[src/rtl/spm_mem_responder_pkg.sv]
// Shared types and defaults for the RISC-SPM memory responder.
package spm_mem_responder_pkg;
  localparam int WORD_SIZE = 8;
  localparam int ADDR_SIZE = 8;
  localparam int CNT_W     = 4;

  typedef enum logic [1:0] {
    S_LOAD = 2'd0,
    S_IDLE = 2'd1,
    S_WAIT = 2'd2,
    S_ACK  = 2'd3
  } state_t;
endpackage

[src/rtl/spm_mem_responder_if.sv]
// CPU access handshake and boot-loader byte stream between requester and responder.
interface spm_mem_responder_if
  import spm_mem_responder_pkg::*;
#(
  parameter int WORD_W = WORD_SIZE,
  parameter int ADDR_W = ADDR_SIZE
);
  logic              cpu_req;
  logic              cpu_we;
  logic [ADDR_W-1:0] cpu_addr;
  logic [WORD_W-1:0] cpu_wdata;
  logic [WORD_W-1:0] cpu_rdata;
  logic              cpu_ack;
  logic              ld_valid;
  logic [WORD_W-1:0] ld_data;
  logic              ld_last;
  logic              ld_ready;
  logic              ld_done;

  modport master (
    output cpu_req, cpu_we, cpu_addr, cpu_wdata, ld_valid, ld_data, ld_last,
    input  cpu_rdata, cpu_ack, ld_ready, ld_done
  );

  modport slave (
    input  cpu_req, cpu_we, cpu_addr, cpu_wdata, ld_valid, ld_data, ld_last,
    output cpu_rdata, cpu_ack, ld_ready, ld_done
  );
endinterface

[src/rtl/spm_mem_responder_mem_array.sv]
// Single-port program/data RAM: synchronous write, registered read, no reset.
module spm_mem_responder_mem_array #(
  parameter int WORD_W = 8,
  parameter int ADDR_W = 8
) (
  input  logic              clk,
  input  logic              we,
  input  logic [ADDR_W-1:0] addr,
  input  logic [WORD_W-1:0] wdata,
  output logic [WORD_W-1:0] rdata
);
  logic [WORD_W-1:0] mem_q [2**ADDR_W];
  logic [WORD_W-1:0] rdata_q;

  always_ff @(posedge clk) begin
    if (we) mem_q[addr] <= wdata;
    rdata_q <= mem_q[addr];
  end

  assign rdata = rdata_q;
endmodule

[src/rtl/spm_mem_responder.sv]
// Memory-side responder: boot loader fill, then req/ack accesses with programmable wait states.
// state  | meaning
// S_LOAD | accepting boot-loader bytes into mem[ptr]
// S_IDLE | waiting for cpu_req, latches the request
// S_WAIT | counting wait states on the latched request
// S_ACK  | one-cycle ack; RAM write/read happened on the entering edge
module spm_mem_responder
  import spm_mem_responder_pkg::*;
#(
  parameter int word_size   = WORD_SIZE,
  parameter int addr_size   = ADDR_SIZE,
  parameter int WAIT_CYCLES = 2,
  parameter int BOOT_LOAD   = 1
) (
  input logic                 clk,
  input logic                 rst,
  spm_mem_responder_if.slave  bus
);
  state_t                 state_q, state_d;
  logic [CNT_W-1:0]       cnt_q, cnt_d;
  logic [addr_size-1:0]   ptr_q, ptr_d;
  logic [addr_size-1:0]   addr_l_q, addr_l_d;
  logic                   we_l_q, we_l_d;
  logic [word_size-1:0]   wdata_l_q, wdata_l_d;
  logic [word_size-1:0]   rdata_q, rdata_d;
  logic                   ld_ready_q, ld_ready_d;
  logic                   ld_done_q, ld_done_d;

  logic                   mem_we;
  logic [addr_size-1:0]   mem_addr;
  logic [word_size-1:0]   mem_wdata;
  logic [word_size-1:0]   mem_rdata;

  spm_mem_responder_mem_array #(.WORD_W(word_size), .ADDR_W(addr_size)) u_mem (
    .clk   (clk),
    .we    (mem_we),
    .addr  (mem_addr),
    .wdata (mem_wdata),
    .rdata (mem_rdata)
  );

  always_ff @(posedge clk or negedge rst) begin
    if (!rst) begin
      state_q    <= (BOOT_LOAD != 0) ? S_LOAD : S_IDLE;
      cnt_q      <= '0;
      ptr_q      <= '0;
      addr_l_q   <= '0;
      we_l_q     <= 1'b0;
      wdata_l_q  <= '0;
      rdata_q    <= '0;
      ld_ready_q <= 1'b0;
      ld_done_q  <= (BOOT_LOAD == 0);
    end else begin
      state_q    <= state_d;
      cnt_q      <= cnt_d;
      ptr_q      <= ptr_d;
      addr_l_q   <= addr_l_d;
      we_l_q     <= we_l_d;
      wdata_l_q  <= wdata_l_d;
      rdata_q    <= rdata_d;
      ld_ready_q <= ld_ready_d;
      ld_done_q  <= ld_done_d;
    end
  end

  always_comb begin
    state_d   = state_q;
    cnt_d     = cnt_q;
    ptr_d     = ptr_q;
    addr_l_d  = addr_l_q;
    we_l_d    = we_l_q;
    wdata_l_d = wdata_l_q;
    rdata_d   = rdata_q;
    ld_done_d = ld_done_q;
    mem_we    = 1'b0;
    mem_addr  = addr_l_q;
    mem_wdata = wdata_l_q;
    case (state_q)
      S_LOAD: begin
        mem_addr  = ptr_q;
        mem_wdata = bus.ld_data;
        if (bus.ld_valid && ld_ready_q) begin
          mem_we = 1'b1;
          ptr_d  = ptr_q + addr_size'(1);
          // the top address ends the load so the pointer never wraps onto address 0
          if (bus.ld_last || (ptr_q == {addr_size{1'b1}})) begin
            state_d   = S_IDLE;
            ld_done_d = 1'b1;
          end
        end
      end
      S_IDLE: begin
        if (bus.cpu_req) begin
          addr_l_d  = bus.cpu_addr;
          we_l_d    = bus.cpu_we;
          wdata_l_d = bus.cpu_wdata;
          if (WAIT_CYCLES == 0) begin
            state_d   = S_ACK;
            mem_we    = bus.cpu_we;
            mem_addr  = bus.cpu_addr;
            mem_wdata = bus.cpu_wdata;
          end else begin
            cnt_d   = CNT_W'(WAIT_CYCLES - 1);
            state_d = S_WAIT;
          end
        end
      end
      S_WAIT: begin
        if (cnt_q == '0) begin
          state_d = S_ACK;
          mem_we  = we_l_q;
        end else begin
          cnt_d = cnt_q - CNT_W'(1);
        end
      end
      S_ACK: begin
        state_d = S_IDLE;
        if (!we_l_q) rdata_d = mem_rdata;
      end
      default: state_d = S_IDLE;
    endcase
  end

  assign ld_ready_d = (state_d == S_LOAD);

  // during a read ack the RAM output is live; otherwise the last read value is held
  assign bus.cpu_rdata = (state_q == S_ACK && !we_l_q) ? mem_rdata : rdata_q;
  assign bus.cpu_ack   = (state_q == S_ACK);
  assign bus.ld_ready  = ld_ready_q;
  assign bus.ld_done   = ld_done_q;
endmodule

[src/flat_wrapper.sv]
// flat-port wrapper written by rule: the top's interface ports become plain ports
module spm_mem_responder_flat import spm_mem_responder_pkg::*;
#(
  parameter int word_size   = WORD_SIZE,
  parameter int addr_size   = ADDR_SIZE,
  parameter int WAIT_CYCLES = 2,
  parameter int BOOT_LOAD   = 1
)
  (clk, rst, bus_cpu_req, bus_cpu_we, bus_cpu_addr, bus_cpu_wdata, bus_ld_valid, bus_ld_data, bus_ld_last, bus_cpu_rdata, bus_cpu_ack, bus_ld_ready, bus_ld_done);
  spm_mem_responder_if bus_i ();
  input logic clk;
  input logic rst;
  input wire logic [$bits(bus_i.cpu_req)-1:0] bus_cpu_req;
  input wire logic [$bits(bus_i.cpu_we)-1:0] bus_cpu_we;
  input wire logic [$bits(bus_i.cpu_addr)-1:0] bus_cpu_addr;
  input wire logic [$bits(bus_i.cpu_wdata)-1:0] bus_cpu_wdata;
  input wire logic [$bits(bus_i.ld_valid)-1:0] bus_ld_valid;
  input wire logic [$bits(bus_i.ld_data)-1:0] bus_ld_data;
  input wire logic [$bits(bus_i.ld_last)-1:0] bus_ld_last;
  output wire logic [$bits(bus_i.cpu_rdata)-1:0] bus_cpu_rdata;
  output wire logic [$bits(bus_i.cpu_ack)-1:0] bus_cpu_ack;
  output wire logic [$bits(bus_i.ld_ready)-1:0] bus_ld_ready;
  output wire logic [$bits(bus_i.ld_done)-1:0] bus_ld_done;
  assign bus_i.cpu_req = bus_cpu_req;
  assign bus_i.cpu_we = bus_cpu_we;
  assign bus_i.cpu_addr = bus_cpu_addr;
  assign bus_i.cpu_wdata = bus_cpu_wdata;
  assign bus_i.ld_valid = bus_ld_valid;
  assign bus_i.ld_data = bus_ld_data;
  assign bus_i.ld_last = bus_ld_last;
  assign bus_cpu_rdata = bus_i.cpu_rdata;
  assign bus_cpu_ack = bus_i.cpu_ack;
  assign bus_ld_ready = bus_i.ld_ready;
  assign bus_ld_done = bus_i.ld_done;
  spm_mem_responder #(.word_size(word_size), .addr_size(addr_size), .WAIT_CYCLES(WAIT_CYCLES), .BOOT_LOAD(BOOT_LOAD)) u_core (.clk(clk), .rst(rst), .bus(bus_i));
endmodule
[config.mk]
export PLATFORM = ihp-sg13g2
export DESIGN_NAME = spm_mem_responder_flat
export DESIGN_NICKNAME = d
export VERILOG_FILES = /design/src/rtl/spm_mem_responder_pkg.sv /design/src/rtl/spm_mem_responder_if.sv /design/src/rtl/spm_mem_responder_mem_array.sv /design/src/rtl/spm_mem_responder.sv /design/src/flat_wrapper.sv
export SDC_FILE = /design/constraint.sdc
export NUM_CORES = 2
export LEC_CHECK = 0
export BUFFER_PORTS_ARGS = -buffer_cell sg13g2_buf_2
export CAP_MARGIN = 20
export CELL_PAD_IN_SITES_DETAIL_PLACEMENT = 2
export CELL_PAD_IN_SITES_GLOBAL_PLACEMENT = 2
export CORE_MARGIN = 24
export CORE_UTILIZATION = 40
export CTS_BUF_LIST = sg13g2_buf_8
export CTS_CLUSTER_SIZE = 7
export DETAILED_ROUTE_END_ITERATION = 8
export PLACE_DENSITY_LB_ADDON = 0.1
export SYNTH_ARGS = -nofsm -noshare
export SYNTH_HDL_FRONTEND = slang
export SYNTH_SLANG_ARGS = --single-unit
export TNS_END_PERCENT = 100
[constraint.sdc]
create_clock -name clk -period 2.26 [get_ports clk]
set_input_delay 0.452 -clock clk [delete_from_list [all_inputs] [get_ports clk]]
set_output_delay 0.452 -clock clk [all_outputs]
set_load 0.02 [all_outputs]
==> impl_metrics.env <==
export IMPL_die_h_um=714
export IMPL_violations="max-fanout violations, negative setup slack"
export IMPL_start_util_pct=40.3
export IMPL_rows=175
export IMPL_wl_metal3_um=224000
export IMPL_cp_required_ns=2.66
export IMPL_hold_viol_final=0
export IMPL_root_buffer="buf_8"
export IMPL_finalSetupViolCount=8
export IMPL_via_per_inst=6.08
export IMPL_ff2ff_setup_slack_ns=-0.19
export IMPL_rsz0062_at_grt="true"
export IMPL_wl_metal4_um=8600
export IMPL_path_clk_slew_ns=0.03
export IMPL_min_path_type="in -> reg"
export IMPL_hold_ws_ns=0.220
export IMPL_via_count=79500
export IMPL_clock_path_buffers=4
export IMPL_yosysMostFrequentCell="nand2_1"
export IMPL_powerDensity_mw_per_mm2=555
export IMPL_worst_setup_path_end_kind="flip-flop"
export IMPL_reg2reg_to="u_core.u_mem.rdata[6]$_DFF_P_"
export IMPL_syn_inst=9569
export IMPL_ir_drop_mv=22.7
export IMPL_wl_metal2_um=268000
export IMPL_relSlewSlack_pct=83.5
export IMPL_maxCapViolCount=0
export IMPL_yosys_top_cells_area="dfrbpq_1 58%, o21ai_1 11%, nand2_1 10%"
export IMPL_core_mm2=0.440
export IMPL_drv_fanout=2
export IMPL_fin_ws_ns=-0.190
export IMPL_dieArea_mm2=0.509
export IMPL_io_pins=41
export IMPL_cts_buffers=381
export IMPL_yosysWarnings=1
export IMPL_avgSynthCellArea_um2=18.5
export IMPL_dr_pass1_iters=5
export IMPL_critPathLaunchType="flip-flop"
export IMPL_synth_common_cells="2511 x nand2_1, 2097 x dfrbpq_1, 2078 x o21ai_1, 1052 x a22oi_1, 573 x buf_4"
export IMPL_cp_arrival_ns=2.85
export IMPL_ys_flop_type="dfrbpq_1"
export IMPL_worst_slew_pin_slew_ns=0.415
export IMPL_fmax_ghz=0.408
export IMPL_htree_levels=6
export IMPL_yosysTopAreaCellShare_pct=58.0
export IMPL_routed_wl_um=500000
export IMPL_status="finished, violations left"
export IMPL_grt_max_degree=17
export IMPL_postRouteAntennaNets=0
export IMPL_grt_pass1_wl_um=719000
export IMPL_yosysTopAreaCell="dfrbpq_1"
export IMPL_grt_ovfl_total=0
export IMPL_antenna_found_initial=4
export IMPL_synthToLayoutAreaGrowth_pct=20.3
export IMPL_drive_gt1_share_pct=14.5
export IMPL_nWellTaps=0
export IMPL_drt_iter0_markers=4172
export IMPL_drc=0
export IMPL_ys_seq_area_share_pct=58.0
export IMPL_portBuffers=40
export IMPL_power_total_mw=118
export IMPL_hpwl_um=387000
export IMPL_cts_sinks=2097
export IMPL_startpoint="u_core.state_q[1]$_DFF_PN0_"
export IMPL_clk_latency_ns=0.54
export IMPL_maxSlewViolCount=0
export IMPL_grt_use_total_pct=12.2
export IMPL_dieWidth_um=714
export IMPL_crit_end="u_core.u_mem.rdata[6]$_DFF_P_"
export IMPL_final_core_util_pct=48.4
export IMPL_cp_max_fo=8
export IMPL_cts_tree="built"
export IMPL_fin_setup_tns_ns=-0.948
export IMPL_place_congestion=0.486
export IMPL_wl_per_cell_um=38.3
export IMPL_period_share_pct=108
export IMPL_crit_reg2reg_launch="u_core.state_q[1]$_DFF_PN0_"
export IMPL_r2r_cells=12
export IMPL_path_class="reg -> reg"
export IMPL_skew_ns=0.0198
export IMPL_synth_seq_cells=2097
export IMPL_grt_pass1_vias=85800
export IMPL_finalNetCount=13100
export IMPL_leakage_nw=15200
export IMPL_synth_area_mm2=0.177
export IMPL_period_needed_ns=2.45
export IMPL_ys_types=35
[timing repair]
| action | in CTS | in global routing |
|---|---|---|
| hold buffers | 18 | 0 |
| endpoints found under the setup margin | 988 | 1547 |
| endpoints found under the hold margin | 19 | 0 |
| pin swaps | 93 | 78 |
| gates resized for setup | 156 | 161 |
| setup buffers | 33 | 22 |
[critical path, stage by stage, from the launching register on]
cell	delay (ns)
dfrbpq_2	0.19
or2_2	0.21
buf_1	0.10
mux2_2	0.19
buf_8	0.10
buf_2	0.12
buf_8	0.14
buf_4	0.14
mux4_1	0.27
a22oi_1	0.34
buf_8	0.17
and4_2	0.21
nand4_1	0.12
[cell usage in the layout, fill, tap and decap left out, drive strengths merged]
master and instances:
a21o 7, a21oi 278, a221oi 48, a22oi 1052, and2 18, and3 14
and4 7, antennanp 2, buf 2579, dfrbpq 2097, dlygate4sd3 18, inv 7
mux2 31, mux4 42, nand2 2516, nand2b 5, nand3 52, nand3b 28
nand4 8, nor2 39, nor2b 10, nor3 5, nor4 2, o21ai 2078
or2 5, or4 52, tiehi 2056, xnor2 6, xor2 2
[logic make-up (layout without fill, tap and decap cells)]
group	after synthesis	after routing	share of synthesized area [%]
xor+xnor	8	8	0.0656
flops	2097	2097	58.0
mux	73	73	1.22
simple gates	2761	2761	11.8
other cells	1	2058	0.00410
compound gates	3463	3463	19.0
buf+inv	1166	2604	9.94
[registers in the layout, summed over array words and instances (netlist names)]
register / count
u_core.addr_l_q: 8
u_core.bus.ld_done: 1
u_core.bus.ld_ready: 1
u_core.cnt_q: 4
u_core.ptr_q: 8
u_core.rdata_q: 8
u_core.state_q: 2
u_core.u_mem.mem_q: 2048
u_core.u_mem.rdata: 8
u_core.wdata_l_q: 8
u_core.we_l_q: 1
[per-stage QoR]
step                      cell area [um^2]  cells  setup slack (ns)
final                               213000  13100            -0.190
after global routing                213000  13100            -0.347
after CTS                           212000  13000            -0.240
after detailed placement            201000  12600            -0.505
after global placement              201000  12600            -0.471
after floorplan                     192000  11600             0.547
[layer usage]
layer   part of all wire (%)  track usage, %
Metal2                    54            29.4
Metal3                    45            20.1
Metal4                   1.7           0.173
Metal5                 0.022               0
[how the worst min path moves through the flow]
stage | startpoint | end | cells past startpoint | slack (ns)
2_1_floorplan | u_core.cnt_q[3]$_DFFE_PN0P_ | u_core.cnt_q[3]$_DFFE_PN0P_ | 2 | 0.26
3_3_place_gp | u_core.u_mem.mem_q[76][2]$_DFFE_PP_ | u_core.u_mem.mem_q[76][2]$_DFFE_PP_ | 2 | 0.27
3_5_place_dp | u_core.u_mem.mem_q[212][7]$_DFFE_PP_ | u_core.u_mem.mem_q[212][7]$_DFFE_PP_ | 2 | 0.28
4_1_cts | bus_ld_last | u_core.bus.ld_ready$_DFF_PN0_ | 4 | 0.06
5_1_grt | bus_ld_last | u_core.bus.ld_ready$_DFF_PN0_ | 4 | 0.08
6_report | bus_ld_last | u_core.bus.ld_ready$_DFF_PN0_ | 4 | 0.22
[area by class of cell]
class / count / area, um^2
diodes: 2 / 10.9
clock buffers: 402 / 9480
fillers: 27400 / 227000
inverters: 7 / 49.0
multi-input cells: 6305 / 57300
flip-flops and latches: 2097 / 103000
tie cells: 2056 / 14900
repair buffers: 2195 / 28600
[report_power, final]
| group | total [mW] | internal [mW] | switching [mW] |
|---|---|---|---|
| Clock | 23.5 | 13.1 | 10.4 |
| Sequential | 56.1 | 54.8 | 1.26 |
| Combinational | 38.7 | 14.3 | 24.4 |
| Total | 118 | 82.3 | 36.0 |
(Power assumes the default switching activity.)
